Note: the PDK is modified. The flow below ran on IHP SG13G2 with a modified .lib file, in which the cells' delays, pin capacitances and power were randomly rescaled. The results are therefore not those of the original IHP SG13G2. The other PDK files (.lef, .gds, wire RC) are unchanged.

[src/rtl/memory_bus.sv]
// CPU-side memory bus controller: decodes the 6502 address onto RAM, ROM and a small
// peripheral page behind an enable/done handshake. Define MEMORY_BUS_TRAP_EN for the bus_error trap.
module memory_bus #(
  parameter int         TICK_WIDTH     = 16,
  parameter logic [7:0] UNMAPPED_VALUE = 8'hff
) (
  input  logic        clk,
  input  logic        reset,
  input  logic [15:0] cpu_address,
  input  logic [7:0]  cpu_data_in,
  output logic [7:0]  cpu_data_out,
  input  logic        cpu_bus_enable,
  input  logic        cpu_write,
  output logic        cpu_bus_done,
  output logic [9:0]  ram_address,
  output logic [7:0]  ram_data_in,
  input  logic [7:0]  ram_data_out,
  output logic        ram_write_enable,
  output logic [13:0] rom_address,
  input  logic [7:0]  rom_data_out,
  output logic [7:0]  leds,
  input  logic [3:0]  buttons,
  output logic        bus_error
);

  typedef enum logic [1:0] {
    S_IDLE,
    S_ACCESS,
    S_CAPTURE,
    S_DONE
  } state_e;

  typedef enum logic [2:0] {
    REG_NONE,
    REG_RAM,
    REG_ROM,
    REG_LED,
    REG_BTN,
    REG_TICK_LO,
    REG_TICK_HI,
    REG_ERR
  } region_e;

  function automatic region_e decode(input logic [15:0] addr);
    region_e r;
    r = REG_NONE;
    if (addr[15:10] == 6'd0) begin
      r = REG_RAM;
    end else if (addr[15:14] == 2'b11) begin
      r = REG_ROM;
    end else begin
      case (addr)
        16'h4000: r = REG_LED;
        16'h4001: r = REG_BTN;
        16'h4002: r = REG_TICK_LO;
        16'h4003: r = REG_TICK_HI;
`ifdef MEMORY_BUS_TRAP_EN
        16'h4004: r = REG_ERR;
`endif
        default:  r = REG_NONE;
      endcase
    end
    return r;
  endfunction

  state_e                  state_q, state_d;
  region_e                 region_q, region_d;
  logic                    write_q, write_d;
  logic [7:0]              wdata_q, wdata_d;
  logic [9:0]              ram_address_q, ram_address_d;
  logic [13:0]             rom_address_q, rom_address_d;
  logic                    ram_we_q, ram_we_d;
  logic                    done_q, done_d;
  logic [7:0]              data_out_q, data_out_d;
  logic [7:0]              leds_q, leds_d;
  logic [7:0]              hold_q, hold_d;
  logic [TICK_WIDTH-1:0]   tick_q, tick_d;
  logic [3:0]              sync1_q, sync1_d;
  logic [3:0]              sync2_q, sync2_d;
  logic [15:0]             tick_ext;
`ifdef MEMORY_BUS_TRAP_EN
  logic                    err_q, err_d;
`endif

  always_comb begin
    // NOTE: every _d gets a default before the case so no path leaves it unassigned (no latches).
    state_d       = state_q;
    region_d      = region_q;
    write_d       = write_q;
    wdata_d       = wdata_q;
    ram_address_d = ram_address_q;
    rom_address_d = rom_address_q;
    ram_we_d      = 1'b0;
    done_d        = done_q;
    data_out_d    = data_out_q;
    leds_d        = leds_q;
    hold_d        = hold_q;
    tick_d        = tick_q + TICK_WIDTH'(1);
    sync1_d       = buttons;
    sync2_d       = sync1_q;
`ifdef MEMORY_BUS_TRAP_EN
    err_d         = err_q;
`endif

    tick_ext                   = '0;
    tick_ext[TICK_WIDTH-1:0]   = tick_q;

    case (state_q)
      S_IDLE: begin
        if (cpu_bus_enable) begin
          region_d      = decode(cpu_address);
          write_d       = cpu_write;
          wdata_d       = cpu_data_in;
          ram_address_d = cpu_address[9:0];
          rom_address_d = cpu_address[13:0];
          ram_we_d      = cpu_write && (decode(cpu_address) == REG_RAM);
          state_d       = S_ACCESS;
        end
      end

      S_ACCESS: begin
        if (write_q) begin
          case (region_q)
            REG_LED:     leds_d = wdata_q;
            REG_TICK_LO: tick_d = '0;
            default:     ;
          endcase
        end
`ifdef MEMORY_BUS_TRAP_EN
        // A ROM write is treated as an access to nothing.
        if (region_q == REG_NONE || (write_q && region_q == REG_ROM)) err_d = 1'b1;
        if (write_q && region_q == REG_ERR) err_d = 1'b0;
`endif
        state_d = S_CAPTURE;
      end

      S_CAPTURE: begin
        if (!write_q) begin
          case (region_q)
            REG_RAM:     data_out_d = ram_data_out;
            REG_ROM:     data_out_d = rom_data_out;
            REG_LED:     data_out_d = leds_q;
            REG_BTN:     data_out_d = {4'b0000, sync2_q};
            REG_TICK_LO: begin
              data_out_d = tick_ext[7:0];
              hold_d     = tick_ext[15:8];
            end
            REG_TICK_HI: data_out_d = hold_q;
`ifdef MEMORY_BUS_TRAP_EN
            REG_ERR:     data_out_d = {7'b0000000, err_q};
`endif
            default:     data_out_d = UNMAPPED_VALUE;
          endcase
        end
        done_d  = 1'b1;
        state_d = S_DONE;
      end

      S_DONE: begin
        if (!cpu_bus_enable) begin
          done_d  = 1'b0;
          state_d = S_IDLE;
        end
      end

      default: state_d = S_IDLE;
    endcase
  end

  always_ff @(posedge clk) begin
    // NOTE: sequential state uses non-blocking assignments so all flops update from pre-edge values.
    if (reset) begin
      state_q       <= S_IDLE;
      region_q      <= REG_NONE;
      write_q       <= 1'b0;
      wdata_q       <= '0;
      ram_address_q <= '0;
      rom_address_q <= '0;
      ram_we_q      <= 1'b0;
      done_q        <= 1'b0;
      data_out_q    <= '0;
      leds_q        <= '0;
      hold_q        <= '0;
      tick_q        <= '0;
      sync1_q       <= '0;
      sync2_q       <= '0;
`ifdef MEMORY_BUS_TRAP_EN
      err_q         <= 1'b0;
`endif
    end else begin
      state_q       <= state_d;
      region_q      <= region_d;
      write_q       <= write_d;
      wdata_q       <= wdata_d;
      ram_address_q <= ram_address_d;
      rom_address_q <= rom_address_d;
      ram_we_q      <= ram_we_d;
      done_q        <= done_d;
      data_out_q    <= data_out_d;
      leds_q        <= leds_d;
      hold_q        <= hold_d;
      tick_q        <= tick_d;
      sync1_q       <= sync1_d;
      sync2_q       <= sync2_d;
`ifdef MEMORY_BUS_TRAP_EN
      err_q         <= err_d;
`endif
    end
  end

  // The RAM has no reset, so the strobe is masked by reset to drop a write caught mid-flight.
  assign ram_write_enable = ram_we_q & ~reset;
  assign ram_address      = ram_address_q;
  assign ram_data_in      = wdata_q;
  assign rom_address      = rom_address_q;
  assign cpu_data_out     = data_out_q;
  assign cpu_bus_done     = done_q;
  assign leds             = leds_q;
`ifdef MEMORY_BUS_TRAP_EN
  assign bus_error        = err_q;
`else
  assign bus_error        = 1'b0;
`endif

endmodule

[config.mk]
export PLATFORM = ihp-sg13g2
export DESIGN_NAME = memory_bus
export DESIGN_NICKNAME = d
export VERILOG_FILES = /design/src/rtl/memory_bus.sv
export SDC_FILE = /design/constraint.sdc
export NUM_CORES = 1
export LEC_CHECK = 0
export ABC_AREA = 0
export BUFFER_PORTS_ARGS = -buffer_cell sg13g2_buf_2
export CAP_MARGIN = 30
export CORE_MARGIN = 25
export CORE_UTILIZATION = 49
export DETAILED_ROUTE_END_ITERATION = 6
export GPL_TIMING_DRIVEN = 0
export LIB_FILES = /design/modified/sg13g2_stdcell_typ_1p20V_25C.lib
export MAX_ROUTING_LAYER = Metal4
export PLACE_DENSITY = 0.84
export RECOVER_POWER = 100
export SYNTH_ARGS = -nofsm -noshare
export SYNTH_HDL_FRONTEND = slang
export SYNTH_SLANG_ARGS = --single-unit
[constraint.sdc]
create_clock -name clk -period 2.6 [get_ports clk]
set_input_delay 0.13 -clock clk [delete_from_list [all_inputs] [get_ports clk]]
set_output_delay 0.13 -clock clk [all_outputs]
set_load 0.03 [all_outputs]
[ihp-sg13g2_excerpts/config.mk]
# Some lines of ihp-sg13g2/config.mk
# The design's config.mk overrides what is set with ?=.
export DONT_USE_CELLS += \
sg13g2_lgcp_1 \
sg13g2_sighold \
sg13g2_slgcp_1 \
sg13g2_dfrbp_2
export MIN_ROUTING_LAYER    ?= Metal2
export MAX_ROUTING_LAYER    ?= Metal5
[ihp-sg13g2_excerpts/tech.lef]
# Some lines of ihp-sg13g2/lef/sg13g2_tech.lef
LAYER Metal1
  TYPE ROUTING ;
  DIRECTION HORIZONTAL ;
  PITCH 0.42 ;
  WIDTH 0.16 ;
END Metal1
LAYER Metal2
  TYPE ROUTING ;
  DIRECTION VERTICAL ;
  PITCH 0.48 ;
  WIDTH 0.20 ;
END Metal2
LAYER Metal3
  TYPE ROUTING ;
  DIRECTION HORIZONTAL ;
  PITCH 0.42 ;
  WIDTH 0.20 ;
END Metal3
LAYER Metal4
  TYPE ROUTING ;
  DIRECTION VERTICAL ;
  PITCH 0.48 ;
  WIDTH 0.20 ;
END Metal4
LAYER Metal5
  TYPE ROUTING ;
  DIRECTION HORIZONTAL ;
  PITCH 0.42 ;
  WIDTH 0.20 ;
END Metal5
# Some lines of ihp-sg13g2/lef/sg13g2_stdcell.lef
SITE CoreSite
  CLASS CORE ;
  SIZE 0.48 BY 3.78 ;
END CoreSite
[ihp-sg13g2_excerpts/setRC.tcl]
# Some lines of ihp-sg13g2/setRC.tcl
# Resistance in kohm and capacitance in pF, per um of wire. Final timing uses extracted values instead.
set_layer_rc -layer Metal2 -resistance 2.53519E-03 -capacitance 1.69121E-04
set_layer_rc -layer Metal3 -resistance 1.54329E-03 -capacitance 1.82832E-04
set_layer_rc -layer Metal4 -resistance 6.31424E-04 -capacitance 1.66454E-04
set_layer_rc -layer Metal5 -resistance 6.84051E-04 -capacitance 8.57431E-05
set_wire_rc -signal -resistance 2.07259E-03 -capacitance 1.73072E-04
set_wire_rc -clock -resistance 2.48603E-03 -capacitance 1.44812E-04
[ihp-sg13g2_excerpts/modified/cells.lib]
/* modified .lib: these are not the original PDK's values */
/* Excerpt of the modified library that the flow read. Cells: for some kinds of gate, the type with
   the most instances after synthesis of run 1. Some cells of the worst setup path after layout of
   run 1 are included. Some of that path's arcs have their delay table, with only the index points
   near the path's slews and loads. Further tables are examples, with their first few index points
   only. Everything else is left out. */
/* /design/modified/sg13g2_stdcell_typ_1p20V_25C.lib (modified) */
library (sg13g2_stdcell_typ_1p20V_25C) {
  delay_model : table_lookup;
  capacitive_load_unit (1,pf);
  leakage_power_unit : "1pW";
  time_unit : "1ns";
  voltage_unit : "1V";
  input_threshold_pct_fall : 50;
  input_threshold_pct_rise : 50;
  nom_voltage : 1.2;
  output_threshold_pct_fall : 50;
  output_threshold_pct_rise : 50;
  slew_lower_threshold_pct_fall : 20;
  slew_lower_threshold_pct_rise : 20;
  slew_upper_threshold_pct_fall : 80;
  slew_upper_threshold_pct_rise : 80;
  power_lut_template (POWER_7x7ds1) {
    variable_1 : input_transition_time;
    variable_2 : total_output_net_capacitance;
  }
  lu_table_template (TIMING_DELAY_7x7ds1) {
    variable_1 : input_net_transition;
    variable_2 : total_output_net_capacitance;
  }
  power_lut_template (passive_POWER_7x1ds1) {
    variable_1 : input_transition_time;
  }
  cell (sg13g2_a21oi_1) {
    area : 9.072;
    cell_leakage_power : 69.831;
    pin (Y) {
      direction : "output";
      function : "!((A1*A2)+B1)";
      timing () {
        related_pin : "A2";
        timing_sense : negative_unate;
        timing_type : combinational;
        cell_fall (TIMING_DELAY_7x7ds1) {
          index_1 ("0.0186, 0.0966");
          index_2 ("0.001, 0.0234");
          values ( \
            "0.0472245, 0.149302", \
            "0.0783272, 0.18963" \
          );
        }
      }
      internal_power () {
        related_pin : "B1";
        rise_power (POWER_7x7ds1) {
          index_1 ("0.0186, 0.0966");
          index_2 ("0.001, 0.0234, 0.039");
          values ( \
            "0.00127877, 0.00153391, 0.00151038", \
            "0.00124488, 0.00139201, 0.00141939" \
          );
        }
      }
    }
    pin (A1) {
      direction : "input";
      capacitance : 0.00328517;
      rise_capacitance : 0.00325465;
      fall_capacitance : 0.00331569;
    }
    pin (A2) {
      direction : "input";
      capacitance : 0.00332394;
      rise_capacitance : 0.00337444;
      fall_capacitance : 0.00327344;
    }
    pin (B1) {
      direction : "input";
      capacitance : 0.00313734;
      rise_capacitance : 0.00321419;
      fall_capacitance : 0.00306049;
    }
  }
  cell (sg13g2_and2_1) {
    area : 9.072;
    cell_leakage_power : 60.5484;
    pin (X) {
      direction : "output";
      function : "(A*B)";
      timing () {
        related_pin : "A";
        timing_sense : positive_unate;
        timing_type : combinational;
        cell_rise (TIMING_DELAY_7x7ds1) {
          index_1 ("0.0186, 0.0966, 0.174");
          index_2 ("0.001, 0.0234");
          values ( \
            "0.0749162, 0.152643", \
            "0.111291, 0.190117", \
            "0.13516, 0.21492" \
          );
        }
      }
    }
    pin (A) {
      direction : "input";
      capacitance : 0.00249171;
      rise_capacitance : 0.00249348;
      fall_capacitance : 0.00248993;
    }
    pin (B) {
      direction : "input";
      capacitance : 0.0024854;
      rise_capacitance : 0.00253771;
      fall_capacitance : 0.00243309;
    }
  }
  cell (sg13g2_buf_1) {
    area : 7.2576;
    cell_leakage_power : 66.1902;
    pin (X) {
      direction : "output";
      function : "A";
      timing () {
        related_pin : "A";
        timing_sense : positive_unate;
        timing_type : combinational;
        cell_rise (TIMING_DELAY_7x7ds1) {
          index_1 ("0.0186, 0.0966, 0.174");
          index_2 ("0.001, 0.0234, 0.039, 0.0648");
          values ( \
            "0.0675932, 0.156828, 0.216092, 0.313914", \
            "0.112845, 0.20295, 0.26231, 0.359978", \
            "0.141152, 0.232259, 0.291506, 0.389339" \
          );
        }
      }
    }
    pin (A) {
      direction : "input";
      capacitance : 0.00172018;
      rise_capacitance : 0.00174247;
      fall_capacitance : 0.00169788;
    }
  }
  cell (sg13g2_buf_8) {
    area : 23.5872;
    pin (X) {
      direction : "output";
      function : "A";
      timing () {
        related_pin : "A";
        timing_sense : positive_unate;
        timing_type : combinational;
        cell_rise (TIMING_DELAY_7x7ds1) {
          index_1 ("0.0966, 0.174");
          index_2 ("0.001, 0.1872, 0.312");
          values ( \
            "0.127403, 0.228065, 0.287522", \
            "0.160855, 0.264188, 0.323517" \
          );
        }
      }
    }
    pin (A) {
      direction : "input";
      capacitance : 0.00650999;
      rise_capacitance : 0.00661873;
      fall_capacitance : 0.00640127;
    }
  }
  cell (sg13g2_dfrbpq_1) {
    area : 48.9888;
    cell_leakage_power : 428.833;
    pin (Q) {
      direction : "output";
      function : "IQ";
      timing () {
        related_pin : "CLK";
        timing_sense : non_unate;
        timing_type : rising_edge;
        cell_rise (TIMING_DELAY_7x7ds1) {
          index_1 ("0.0186, 0.0966, 0.174");
          index_2 ("0.001, 0.0234");
          values ( \
            "0.29543, 0.418741", \
            "0.366439, 0.490837", \
            "0.414953, 0.539122" \
          );
        }
      }
    }
    pin (CLK) {
      direction : "input";
      capacitance : 0.00196647;
      rise_capacitance : 0.00210824;
      fall_capacitance : 0.00180108;
      internal_power () {
        rise_power (passive_POWER_7x1ds1) {
          index_1 ("0.0186, 0.0966");
          values ( \
            "0.00983165, 0.00948784" \
          );
        }
      }
    }
    pin (D) {
      direction : "input";
      capacitance : 0.00100793;
      rise_capacitance : 0.00100077;
      fall_capacitance : 0.0010151;
    }
    pin (RESET_B) {
      direction : "input";
      capacitance : 0.00361153;
      rise_capacitance : 0.00361858;
      fall_capacitance : 0.00360565;
    }
    ff (IQ,IQN) {
      clear : "RESET_B'";
      clocked_on : "CLK";
      next_state : "D";
    }
  }
  cell (sg13g2_inv_1) {
    area : 5.4432;
    cell_leakage_power : 32.7617;
    pin (Y) {
      direction : "output";
      function : "!(A)";
    }
    pin (A) {
      direction : "input";
      capacitance : 0.00209324;
      rise_capacitance : 0.00213102;
      fall_capacitance : 0.00205547;
    }
  }
  cell (sg13g2_inv_8) {
    area : 18.144;
    pin (Y) {
      direction : "output";
      function : "!(A)";
      timing () {
        related_pin : "A";
        timing_sense : negative_unate;
        timing_type : combinational;
        cell_fall (TIMING_DELAY_7x7ds1) {
          index_1 ("0.174, 0.3294, 0.6408");
          index_2 ("0.001, 0.1872");
          values ( \
            "0.0739546, 0.289999", \
            "0.0921031, 0.386989", \
            "0.116516, 0.530258" \
          );
        }
      }
    }
    pin (A) {
      direction : "input";
      capacitance : 0.016389;
      rise_capacitance : 0.016682;
      fall_capacitance : 0.016096;
    }
  }
  cell (sg13g2_mux2_1) {
    area : 18.144;
    cell_leakage_power : 103.462;
    pin (X) {
      direction : "output";
      function : "(!S*A0)+(S*A1)";
      timing () {
        related_pin : "A0";
        timing_sense : positive_unate;
        timing_type : combinational;
        cell_rise (TIMING_DELAY_7x7ds1) {
          index_1 ("0.0186, 0.0966");
          index_2 ("0.001, 0.0234");
          values ( \
            "0.133751, 0.25331", \
            "0.193875, 0.313996" \
          );
        }
      }
    }
    pin (A0) {
      direction : "input";
      capacitance : 0.00205761;
      rise_capacitance : 0.00208903;
      fall_capacitance : 0.00202618;
    }
    pin (A1) {
      direction : "input";
      capacitance : 0.00213461;
      rise_capacitance : 0.00216591;
      fall_capacitance : 0.00210332;
    }
    pin (S) {
      direction : "input";
      capacitance : 0.00373723;
      rise_capacitance : 0.00377148;
      fall_capacitance : 0.00370298;
    }
  }
  cell (sg13g2_nand2_1) {
    area : 7.2576;
    cell_leakage_power : 34.9356;
    pin (Y) {
      direction : "output";
      function : "!(A*B)";
      internal_power () {
        related_pin : "B";
        rise_power (POWER_7x7ds1) {
          index_1 ("0.0186, 0.0966");
          index_2 ("0.001, 0.0234");
          values ( \
            "0.00166879, 0.00179501", \
            "0.00153828, 0.00167855" \
          );
        }
      }
    }
    pin (A) {
      direction : "input";
      capacitance : 0.00225103;
      rise_capacitance : 0.00228356;
      fall_capacitance : 0.00221849;
    }
    pin (B) {
      direction : "input";
      capacitance : 0.00232293;
      rise_capacitance : 0.0024149;
      fall_capacitance : 0.00223096;
    }
  }
  cell (sg13g2_nand2b_1) {
    area : 9.072;
    pin (Y) {
      direction : "output";
      function : "!(!A_N*B)";
      timing () {
        related_pin : "A_N";
        timing_sense : positive_unate;
        timing_type : combinational;
        cell_rise (TIMING_DELAY_7x7ds1) {
          index_1 ("0.0186, 0.0966, 0.174");
          index_2 ("0.001, 0.0234");
          values ( \
            "0.0692796, 0.156359", \
            "0.113637, 0.201475", \
            "0.141612, 0.230254" \
          );
        }
      }
    }
    pin (A_N) {
      direction : "input";
      capacitance : 0.0017489;
      rise_capacitance : 0.00177224;
      fall_capacitance : 0.00172556;
    }
    pin (B) {
      direction : "input";
      capacitance : 0.00235979;
      rise_capacitance : 0.00245209;
      fall_capacitance : 0.00226749;
    }
  }
  cell (sg13g2_nor2_1) {
    area : 7.2576;
    cell_leakage_power : 60.5342;
    pin (Y) {
      direction : "output";
      function : "!(A+B)";
    }
    pin (A) {
      direction : "input";
      capacitance : 0.00282783;
      rise_capacitance : 0.00280133;
      fall_capacitance : 0.00285434;
    }
    pin (B) {
      direction : "input";
      capacitance : 0.00271473;
      rise_capacitance : 0.00278328;
      fall_capacitance : 0.00264617;
    }
  }
  cell (sg13g2_nor4_2) {
    area : 21.7728;
    pin (Y) {
      direction : "output";
      function : "!(A+B+C+D)";
      timing () {
        related_pin : "C";
        timing_sense : negative_unate;
        timing_type : combinational;
        cell_rise (TIMING_DELAY_7x7ds1) {
          index_1 ("0.174, 0.3294");
          index_2 ("0.001, 0.0468");
          values ( \
            "0.182201, 0.579515", \
            "0.213931, 0.647922" \
          );
        }
      }
    }
    pin (A) {
      direction : "input";
      capacitance : 0.00535576;
      rise_capacitance : 0.00529389;
      fall_capacitance : 0.00541762;
    }
    pin (B) {
      direction : "input";
      capacitance : 0.00531696;
      rise_capacitance : 0.00530082;
      fall_capacitance : 0.00533309;
    }
    pin (C) {
      direction : "input";
      capacitance : 0.00527502;
      rise_capacitance : 0.00530114;
      fall_capacitance : 0.00524889;
    }
    pin (D) {
      direction : "input";
      capacitance : 0.00514659;
      rise_capacitance : 0.00531837;
      fall_capacitance : 0.00497481;
    }
  }
  cell (sg13g2_o21ai_1) {
    area : 9.072;
    cell_leakage_power : 55.7216;
    pin (Y) {
      direction : "output";
      function : "!((A1+A2)*B1)";
      timing () {
        related_pin : "A1";
        timing_sense : negative_unate;
        timing_type : combinational;
        cell_rise (TIMING_DELAY_7x7ds1) {
          index_1 ("0.0186, 0.0966, 0.174");
          index_2 ("0.001, 0.0234, 0.039");
          values ( \
            "0.108283, 0.362276, 0.536194", \
            "0.154464, 0.414772, 0.589149", \
            "0.184492, 0.459699, 0.634714" \
          );
        }
      }
    }
    pin (A1) {
      direction : "input";
      capacitance : 0.00316926;
      rise_capacitance : 0.00325633;
      fall_capacitance : 0.00308218;
    }
    pin (A2) {
      direction : "input";
      capacitance : 0.00314016;
      rise_capacitance : 0.00331589;
      fall_capacitance : 0.00296444;
    }
    pin (B1) {
      direction : "input";
      capacitance : 0.00301705;
      rise_capacitance : 0.00310164;
      fall_capacitance : 0.00293246;
    }
  }
  cell (sg13g2_or3_1) {
    area : 12.7008;
    cell_leakage_power : 84.1269;
    pin (X) {
      direction : "output";
      function : "(A+B+C)";
      timing () {
        related_pin : "A";
        timing_sense : positive_unate;
        timing_type : combinational;
        cell_rise (TIMING_DELAY_7x7ds1) {
          index_1 ("0.0186, 0.0966, 0.174");
          index_2 ("0.001, 0.0234");
          values ( \
            "0.0768221, 0.157314", \
            "0.125476, 0.206438", \
            "0.158554, 0.240816" \
          );
        }
      }
    }
    pin (A) {
      direction : "input";
      capacitance : 0.00249046;
      rise_capacitance : 0.00250062;
      fall_capacitance : 0.00248031;
    }
    pin (B) {
      direction : "input";
      capacitance : 0.00242652;
      rise_capacitance : 0.0024618;
      fall_capacitance : 0.00239124;
    }
    pin (C) {
      direction : "input";
      capacitance : 0.00230696;
      rise_capacitance : 0.00239941;
      fall_capacitance : 0.00221451;
    }
  }
  cell (sg13g2_tiehi) {
    area : 7.2576;
    cell_leakage_power : 30.1944;
    pin (L_HI) {
      direction : "output";
      function : "1";
    }
  }
  cell (sg13g2_xnor2_1) {
    area : 14.5152;
    cell_leakage_power : 132.442;
    pin (Y) {
      direction : "output";
      function : "!(A^B)";
      timing () {
        related_pin : "A";
        timing_sense : non_unate;
        timing_type : combinational;
        cell_rise (TIMING_DELAY_7x7ds1) {
          index_1 ("0.0186, 0.0966, 0.174");
          index_2 ("0.001, 0.0234");
          values ( \
            "0.0603797, 0.206921", \
            "0.090951, 0.242627", \
            "0.109942, 0.273467" \
          );
        }
      }
    }
    pin (A) {
      direction : "input";
      capacitance : 0.00601532;
      rise_capacitance : 0.00605083;
      fall_capacitance : 0.0059798;
    }
    pin (B) {
      direction : "input";
      capacitance : 0.00544449;
      rise_capacitance : 0.00546728;
      fall_capacitance : 0.0054217;
    }
  }
}
# results with the modified .lib
* After elaboration in Yosys (flattened, before gate mapping)
Cells that the tools add are included.
** Storage, ports and cells
- Register bits after elaboration :: 88
- Input port bits :: 48
- Output and inout bits :: 51
** Operators by class
- Add/sub/neg operators :: 1
- Equality and inequality tests :: 17
- Muxes and demuxes :: 14
- Bitwise logic cells :: 5
- Reductions and logical operators :: 11
** Operators with widths (number)
- $eq 16x15->1 const B :: 4
- $mux 16 :: 3
- $pmux 8 s6 :: 1
- $add 16x1->16 const B :: 1
- $mux 3 :: 4
- $pmux 3 s4 :: 1
- $eq 3x3->1 const B :: 3
- $pmux 2 s4 :: 1
- $reduce_and 2->1 :: 4
- $eq 2x2->1 const B :: 3
- $eq 3x1->1 const B :: 2
- $eq 3x2->1 const B :: 2
- $logic_not 6->1 :: 1
- $reduce_and 3->1 :: 2
- $mux 2 :: 2
- $ne 2x2->1 const B :: 2
- $not 1->1 :: 4
- $reduce_or 3->1 :: 1
- $eq 2x1->1 const B :: 1
- $logic_not 2->1 :: 1
- $pmux 1 s2 :: 1
- $reduce_bool 2->1 :: 1
- $and 1x1->1 :: 1
- $logic_and 1x1->1 :: 1
- $mux 1 :: 1

* Longest topological paths before layout
Gate-level depths: netlist of run 1.
- Depth after elaboration :: 8
- Depth in mapped cells :: 7

* Worst setup path before layout of run 1
OpenSTA, ideal clock, no wires.
- Path type :: register to register
- Start point :: register region_q[1]
- End point :: register leds_q[6], in the netlist leds[6]
- Setup time :: 248 ps
- Arrival :: 1224 ps
- Required time :: 2352 ps
- Setup slack :: 1128 ps
- Cell stages (with the launch flop) :: 7
- Path buffers :: 2
- Clock period less this slack :: 1472 ps
- Cells stage by stage :: dfrbpq_1 -> buf_16 -> inv_8 -> nor4_2 -> buf_8 -> nand2b_1 -> a21oi_1
** Between the ends
- Longest elaborated chain between the ends :: 2
** Ends and longest elaborated chain
- start: declaration :: line 67 : region_e region_q, region_d;
- start signal: assignment :: line 192 : region_q <= region_d;
- $eq 3x2->1 :: line 123 : case (region_q)
- $reduce_and 3->1 (no line)
- end signal: assignment :: line 200 : leds_q <= leds_d;
- end: declaration :: line 75 : logic [7:0] leds_q, leds_d;
Every way passes these cells.
A chain may end at the register's enable or synchronous reset.

* Worst setup path after layout of run 1
- Start point :: register region_q[1]
- End point :: register leds_q[7], in the netlist leds[7]
Same word-level chain as after synthesis.

* Cells and area after synthesis of run 1, for the excerpt's cell types
** Cells by type
- dfrbpq_1 :: number 78, area of all instances 3821.1 um2
- nand2_1 :: number 76, area of all instances 551.6 um2
- a21oi_1 :: number 64, area of all instances 580.6 um2
- buf_1 :: number 26, area of all instances 188.7 um2
- nand2b_1 :: number 25, area of all instances 226.8 um2
- o21ai_1 :: number 24, area of all instances 217.7 um2
- nor2_1 :: number 20, area of all instances 145.2 um2
- inv_1 :: number 13, area of all instances 70.8 um2
- or3_1 :: number 7, area of all instances 88.9 um2
- buf_8 :: number 6, area of all instances 141.5 um2
- mux2_1 :: number 6, area of all instances 108.9 um2
- xnor2_1 :: number 5, area of all instances 72.6 um2
- and2_1 :: number 5, area of all instances 45.4 um2
- nor4_2 :: number 2, area of all instances 43.5 um2
- inv_8 :: number 2, area of all instances 36.3 um2
- tiehi :: number 1, area of all instances 7.3 um2
- other types (18) :: number 75, area of all instances 838.0 um2
- all cells :: number 435, area of all instances 7184.8 um2

* Worst setup path after layout of run 1, arc by arc
With extracted wires. A load is pins plus wire; the timer also models wire resistance, so a delay can differ from the table's value at that load.
** Start of the path
- Path type :: register to register
- Launch clock arrival :: 0.4220 ns
** Arcs
- dfrbpq_1 :: timing arc CLK->Q, edges rise->rise, input wire delay 0.0000 ns, input slew 0.0440 ns, output load 0.0147 pF, arc delay 0.3942 ns, arrival at the output 0.8162 ns
- buf_16 :: timing arc A->X, edges rise->rise, input wire delay 0.0001 ns, input slew 0.1287 ns, output load 0.0203 pF, arc delay 0.1464 ns, arrival at the output 0.9627 ns
- buf_1 :: timing arc A->X, edges rise->rise, input wire delay 0.0002 ns, input slew 0.0332 ns, output load 0.0523 pF, arc delay 0.2747 ns, arrival at the output 1.2376 ns
- inv_8 :: timing arc A->Y, edges rise->fall, input wire delay 0.0003 ns, input slew 0.2955 ns, output load 0.0112 pF, arc delay 0.1033 ns, arrival at the output 1.3411 ns
- buf_1 :: timing arc A->X, edges fall->fall, input wire delay 0.0000 ns, input slew 0.0852 ns, output load 0.0410 pF, arc delay 0.2395 ns, arrival at the output 1.5806 ns
- nor4_2 :: timing arc C->Y, edges fall->rise, input wire delay 0.0004 ns, input slew 0.1794 ns, output load 0.0036 pF, arc delay 0.2059 ns, arrival at the output 1.7869 ns
- buf_1 :: timing arc A->X, edges rise->rise, input wire delay 0.0000 ns, input slew 0.1610 ns, output load 0.0243 pF, arc delay 0.2304 ns, arrival at the output 2.0173 ns
- buf_8 :: timing arc A->X, edges rise->rise, input wire delay 0.0006 ns, input slew 0.1440 ns, output load 0.0087 pF, arc delay 0.1521 ns, arrival at the output 2.1701 ns
- buf_1 :: timing arc A->X, edges rise->rise, input wire delay 0.0000 ns, input slew 0.0330 ns, output load 0.0286 pF, arc delay 0.1850 ns, arrival at the output 2.3551 ns
- nand2b_1 :: timing arc A_N->Y, edges rise->rise, input wire delay 0.0001 ns, input slew 0.1663 ns, output load 0.0040 pF, arc delay 0.1508 ns, arrival at the output 2.5059 ns
- a21oi_1 :: timing arc A2->Y, edges rise->fall, input wire delay 0.0000 ns, input slew 0.0604 ns, output load 0.0025 pF, arc delay 0.0709 ns, arrival at the output 2.5769 ns
** End of the path
- Arrival :: 2.5769 ns
- Required time :: 2.7796 ns
- Setup slack :: 0.2027 ns

# results with the modified .lib
==> results.md, run 1 <==
- Status: finished, violations left
- Violated checks: fanout limit
- Maxcap violations: 0
- Startpoint types: register
- Hold crit path type: in2reg
- Max-fanout violation count: 1
- Synth top area cells: dfrbpq_1, a21oi_1, nand2_1
- CTS tree: built
- Simple-gate share of the synthesized area: 22.4%
- Synth warn: 1
- Unique masters post-synth: 34
- Vias: 3720
- Worst Path Max Fanout: 8
- Metal4 wire length: between 700 and 800 um
- Drt first pass iters: 4
- Starting Density: 50.9%
- Tap Count: 0
- Worst Tran Pin Value: ~0.30 ns
- IO Count: 99
- Fillers: 713
- Largest family of logic cells by synthesized area: simple AND/OR/NAND/NOR gates
- Deepest clock path buffer count: 2
- Max Fclk: 417 MHz
- Global route overflow: 0
- Post-synthesis xor/xnor area fraction: 2.02%
- Clk slew on worst S/H paths: 0.04 ns
- Routed Antenna Nets: 0
- Die span in x: about 170 um
- Post-synthesis mux area share: 1.52%
- Ratio of cells with drive above 1 in the final layout: 11.1%
- RSZ-0062 raised after global routing: false
- Worst skew pair latency: roughly 0.43 ns
- Max incr delay on CP: roughly 0.39 ns
- Compound-gate portion of the synthesized area: between 10% and 20%
- Post-synth top area cell: dfrbpq_1
- H-Tree Depth: 4
- Vias per cell: 5.43
- Fin crit share: 92.2%
- Placeable Area: 14100 um^2
- VDD IR max: ~0.0054 V
- Final Non-Filler Cells: 685
- Chip height: roughly 170 um
- P_int: about 1.8 mW
- Fin. max-slew vios: 0
- Internal reg-to-reg setup slack: about 0.20 ns
- Post-DP HPWL: 13.7 mm
- Critical path's slowest cell: dfrbpq_1
- Worst reg2reg path depth: 10
- Root Buffer: buf_4
- Hold Vio Cnt, Final: 0
- Largest net degree at the start of global routing: 17
- Clock group share of total power: between 20% and 30%
- Avg Cell Area, Syn: 16.5 um^2
- Diode count: 0
- Vias in the first global route: around 3.8k
- Total GRT Usage: 11.5%
- Clock skew: 0.00645 ns
- Post-Synthesis Cells: around 440
- Register area: 3820 um^2
- CTS sink cnt: around 80
- Switching power total: 0.450 mW
- LEAKAGE: 192 nW
- Die ar.: between 20000 and 30000 um^2
- Part of the power in registers: between 60 and 70%
- Post-synthesis sequential area ratio: a little over half
- Comb pwr share: 10.9%
- WL Metal2: 9.44 mm
- Critical Path AT: 2.58 ns
- Max-slew headroom: 87.9%
- Post-Place Cells: 633
- Top_reg_cell synth: dfrbpq_1
- Drt total wl: 17.6 mm
- CTS buffer count: 17
- Critical path capture point type: register
- WP data required: about 2.8 ns
- Hold Slack: approximately 0.064 ns
- First DRT Iteration DRCs: ~190
- First-pass GRT wire length: 26.8 mm
- GP Congestion: 0.675
- Initial antenna violation count: 0
- Share of the synthesized area in the top cell type: 53.2%
- Layout area overhead: 33.4%
- Routed WL per cell: 25.7 um
- Nets@finish: 733
- Multi-input gate area: roughly 2800 um^2
- Sw frac: 19.9%
- Cell area after synthesis: between 7000 and 8000 um^2
- DR WL Metal3: 7.36 mm
- DRC errors left: 0
- Pwr dens: 236 nW/um^2
- Synth Register Bits: 78
- Crit Path Category: reg2reg
- Setup TNS: 0 ns
- Hold path depth: 3
- Worst path cell trace: buf_16 > buf_1 > inv_8 > buf_1 > nor4_2 > buf_1 > buf_8 > buf_1 > nand2b_1 > a21oi_1
- CP most frequent cell: buf_1
- Final setup violation count: 0
- Std-Cell Rows: 31
- Port bufs: 96
- Final Critical Period: 2.40 ns
==> synth_stat cells (10+ instances only) <==
cell,count
dfrbpq_1,78
nand2_1,76
a21oi_1,64
buf_1,26
nand2b_1,25
o21ai_1,24
nor2_1,20
nor2b_1,17
inv_1,13
nand3_1,10
==> routing by layer <==
layer	track usage, %	up-vias	part of all wire, %
Metal1	-	1943	-
Metal2	21.8	1646	54
Metal3	12.2	131	42
Metal4	0.280	0	4.5
Metal5	-	-	0
==> final timing paths <==
kind / startpoint / endpoint
worst min register to register: sync1_q[1] / sync2_q[1]
worst max register to register: region_q[1] / leds[7]
worst max-delay path: region_q[1] / leds[7]
worst min-delay path: cpu_address[15] / region_q[1]
==> sequential cells by signal, indices dropped and copies added, names as in the netlist <==
| register | flops |
|---|---|
| region_q | 3 |
| ram_we_q | 1 |
| ram_data_in | 8 |
| tick_ext | 16 |
| cpu_bus_done | 1 |
| sync1_q | 4 |
| hold_q | 8 |
| write_q | 1 |
| state_q | 2 |
| ram_address | 9 |
| rom_address | 5 |
| leds | 8 |
| sync2_q | 4 |
| cpu_data_out | 8 |
==> through the flow <==
| step | cell area [um^2] | util, % | setup WS (ns) | power (mW) |
|---|---|---|---|---|
| after floorplan | 7740 | - | 1.13 | 1.68 |
| after global placement | 8610 | 61.0 | 0.847 | 1.75 |
| after detailed placement | 8800 | 62.3 | 0.103 | 1.77 |
| after CTS | 9670 | 68.5 | 0.0707 | 2.27 |
| after global routing | 9590 | 67.9 | 0.0580 | 2.35 |
| final | 9590 | 67.9 | 0.203 | 2.26 |
==> power by group through the flow <==
stage	Clock [mW]	Sequential [mW]	Combinational [mW]
2_1_floorplan	0	1.56	0.113
3_3_place_gp	0	1.53	0.216
3_5_place_dp	0	1.54	0.231
4_1_cts	0.506	1.52	0.247
5_1_grt	0.558	1.52	0.274
6_report	0.500	1.52	0.247
==> worst max-delay path: cells and delay by family (launching register included) <==
| family | cells | cell delay, ns |
|---|---|---|
| AOI/OAI and AO/OA | 1 | 0.07 |
| and+or+nand+nor | 2 | 0.36 |
| buffers and inverters | 7 | 1.32 |
| DFF | 1 | 0.39 |
==> cells in the final DEF (no fill, tap or decap) <==
cell           instances
nand3b_1               3
buf_1                110
inv_8                  2
xor2_1                 5
nor3_2                 1
buf_2                 47
nand3_1               10
buf_16                 1
xnor2_1                5
nor2b_1               17
dfrbpq_1              78
or4_1                  2
buf_4                  2
and3_1                 1
nor3_1                 7
or2_1                  2
inv_1                 15
nand2_1               76
o21ai_1               24
mux2_1                 6
buf_8                 21
nor4_2                 2
a221oi_1               4
dlygate4sd3_1         29
nand4_1                5
tiehi                 78
nor2_1                20
and2_1                 5
nand2b_1              25
a22oi_1                7
a21oi_1               64
tielo                  1
a21o_1                 1
and4_1                 2
or3_1                  7
==> kinds of logic after synthesis <==
family | Yosys count
xor+xnor | 10
mux | 6
compound gates | 100
other cells | 2
buf+inv | 54
flops | 78
simple gates | 185
==> repair_timing <==
item / 4_1_cts / 5_1_grt
endpoints found under the setup margin: 0 / 6
gates resized for setup: 0 / 0
setup buffers: 0 / 4
hold buffers: 29 / 0
endpoints found under the hold margin: 30 / 0
==> layout make-up <==
type                       count  area share, %
sequential                    78           39.9
multi-input combinational    301           29.3
timing repair buffer         154           15.3
tie                           79           5.98
buffer                        39           4.30
clock buffer                  17           4.09
inverter                      15           1.12
clock inverter                 2          0.114
Power figures use the tool's default switching activity.
==> inputs of run 2 (changes only) <==
--- a/config.mk
+++ b/config.mk
@@ -14,7 +14,7 @@
 export GPL_TIMING_DRIVEN = 0
 export LIB_FILES = /design/modified/sg13g2_stdcell_typ_1p20V_25C.lib
 export MAX_ROUTING_LAYER = Metal4
-export PLACE_DENSITY = 0.84
+export PLACE_DENSITY = 0.79
 export RECOVER_POWER = 100
 export SYNTH_ARGS = -nofsm -noshare
 export SYNTH_HDL_FRONTEND = slang
# results with the modified .lib
==> run 2 against run 1 <==
Compared with the run above:
- the run still ends with fanout limit unresolved
- cell count unchanged
- sequential share of layout area up 0.053 points
- largest power group unchanged
- flip-flop and latch count unchanged
- combinational power about the same
- register-to-register slack better by 0.03 ns
- core utilization down 0.090 points
- setup slack better by 0.032 ns
- critical endpoint unchanged
- highest routed layer unchanged
- critical path depth unchanged
==> results.md, run 2 (synthesis results as in run 1) <==
- Fin crit share: 91.0% (-1.2 points)
- Internal reg-to-reg setup slack: 0.23 ns (+0.03 ns)
- Hold crit path type: in2reg
- VDD IR max: 0.00645 V (+19%)
- Critical path capture point type: register
- Nets@finish: 733 (unchanged)
- Drt first pass iters: 4 (unchanged)
- Total GRT Usage: 11.0% (-0.48 points)
- Worst min-delay path endpoint: ram_we_q
- Startpoint types: register
- Vias in the first global route: 3791 (-0.91%)
- Tap Count: 0 (unchanged)
- Crit Path Category: reg2reg
- Worst Tran Pin Value: 0.339 ns (+0.0349 ns)
- Worst reg2reg path startpoint: region_q[1]
- Placeable Area: 14100 um^2 (unchanged)
- Largest net degree at the start of global routing: 17 (unchanged)
- IO Count: 99 (unchanged)
- Critical Path AT: 2.55 ns (-0.03 ns)
- Die span in x: 171 um (unchanged)
- R2R Path End: leds[7]
- Max-fanout violation count: 1 (unchanged)
- Ratio of cells with drive above 1 in the final layout: 11.2% (+0.15 points)
- Fin. max-slew vios: 0 (unchanged)
- Max FFs per register: 16 (unchanged)
- Final setup violation count: 0 (unchanged)
- DRC errors left: 0 (unchanged)
- Max Fclk: 423 MHz (+1.4%)
- Worst Path Max Fanout: 8 (unchanged)
- Hold Vio Cnt, Final: 0 (unchanged)
- Final Non-Filler Cells: 685 (unchanged)
- Post-Place Cells: 633 (unchanged)
- Commonest cells after routing, fill and taps aside: buf_1, dfrbpq_1, tiehi
- Final Critical Period: 2.37 ns (-0.0323 ns)
- First-pass GRT wire length: 25.9 mm (-3.5%)
- Drt total wl: 16.9 mm (-3.8%)
- Hold Slack: 0.0420 ns (-0.0223 ns)
- Power Total: 2.26 mW (-0.32%)
- Initial antenna violation count: 0 (unchanged)
- Fillers: 699 (-2.0%)
- Vias: 3705 (-0.40%)
- CTS sink cnt: 78 (unchanged)
- Layout area overhead: 33.3%
- Std-Cell Rows: 31 (unchanged)
- GP Congestion: 0.688 (+1.9%)
- Layout Utilization: 67.8% (-0.090 points)
- Root Buffer: buf_4
- Setup TNS: 0 ns (unchanged)
- Hold path startpoint: cpu_address[14]
- Commonest non-fill, non-tap cell in the layout: buf_1
- Diode count: 0 (unchanged)
- Routed Antenna Nets: 0 (unchanged)
- Vias per cell: 5.41 (-0.40%)
- Resize count post-CTS: 0 (unchanged)
- Register area: 3820 um^2 (unchanged)
- Worst reg2reg path depth: 10 (unchanged)
- WP data required: 2.78 ns (about the same)
- Hold path depth: 3 (unchanged)
- RSZ-0062 raised after global routing: false
- CTS buffer count: 17 (unchanged)
- Clk slew on worst S/H paths: 0.05 ns (about the same)
- Post-DP HPWL: 13.2 mm (-3.1%)
- Clock skew: 0.00955 ns (+0.00310 ns)
- Max-slew headroom: 86.5% (-1.4 points)
- Starting Density: 50.9% (unchanged)
- Deepest clock path buffer count: 2 (unchanged)
- Fin area: 9570 um^2 (-0.13%)
- LEAKAGE: 193 nW (+0.83%)
- Die ar.: 29300 um^2 (unchanged)
- Port bufs: 96 (unchanged)
- Pre-CTS setup slack: 0.0598 ns (-0.0429 ns)
- Global route overflow: 0 (unchanged)
- Violated checks: fanout limit
- Multi-input gate area: 2810 um^2 (unchanged)
- Status: finished, violations left
- Chip height: 171 um (unchanged)
- Worst skew pair latency: 0.43 ns (about the same)
- CTS tree: built
- H-Tree Depth: 4 (unchanged)
- Routed WL per cell: 24.7 um (-3.8%)
- Placement Cell Area: 8800 um^2 (unchanged)
- Setup slack after layout: 0.235 ns (+0.0323 ns)
- Maxcap violations: 0 (unchanged)
- Pwr dens: 236 nW/um^2 (-0.19%)
- First DRT Iteration DRCs: 230 (+19%)
[run 2: cell count changes in the layout (fill, tap and decap cells not counted)]
cell and change:
buf_1 -1, buf_2 +2, buf_8 -1
[run 2: area by class of cell]
class / instances / area share (%)
Clock inverter: 2 / 0.114
Clock buffer: 17 / 4.09
Timing Repair Buffer: 154 / 15.3
Sequential cell: 78 / 39.9
Inverter: 15 / 1.12
Multi-Input combinational cell: 301 / 29.3
Buffer: 39 / 4.15
Tie cell: 79 / 5.99
[run 2: worst max-delay path by stage]
stage | slack, ns | from | to
3_5_place_dp | 0.06 | region_q[1] | leds[6]
4_1_cts | 0.02 | region_q[1] | leds[6]
2_1_floorplan | 1.13 | region_q[1] | leds[6]
3_3_place_gp | 0.83 | write_q | leds[7]
5_1_grt | 0.05 | region_q[1] | leds[6]
6_report | 0.23 | region_q[1] | leds[7]
[run 2: layer usage]
layer   vias to the layer above  share of wire, %  routed length (um)  global-route usage, %
Metal3                      100                43                7270                   12.2
Metal2                     1676                54                9170                   20.3
Metal5                        -                 0                   0                      -
Metal1                     1929                 -                   -                      -
Metal4                        0               2.9                 496                  0.217
[run 2: repair_timing]
action,in CTS,in global routing
endpoints found under the hold margin,30,0
setup buffers,0,4
hold buffers,29,0
setup endpoints to repair,0,6
[run 2: critical path, cell delays in order (launching register included)]
cell and delay [ns]:
dfrbpq_1 0.39, buf_16 0.14, buf_1 0.28, inv_8 0.11, buf_1 0.25, nor4_2 0.20, buf_2 0.20, buf_8 0.12
buf_1 0.18, nand2b_1 0.16, a21oi_1 0.07
[run 2: where the power goes]
part / switching [mW] / internal, mW
clock: 0.251 / 0.244
sequential: 0.0210 / 1.50
combinational: 0.171 / 0.0741
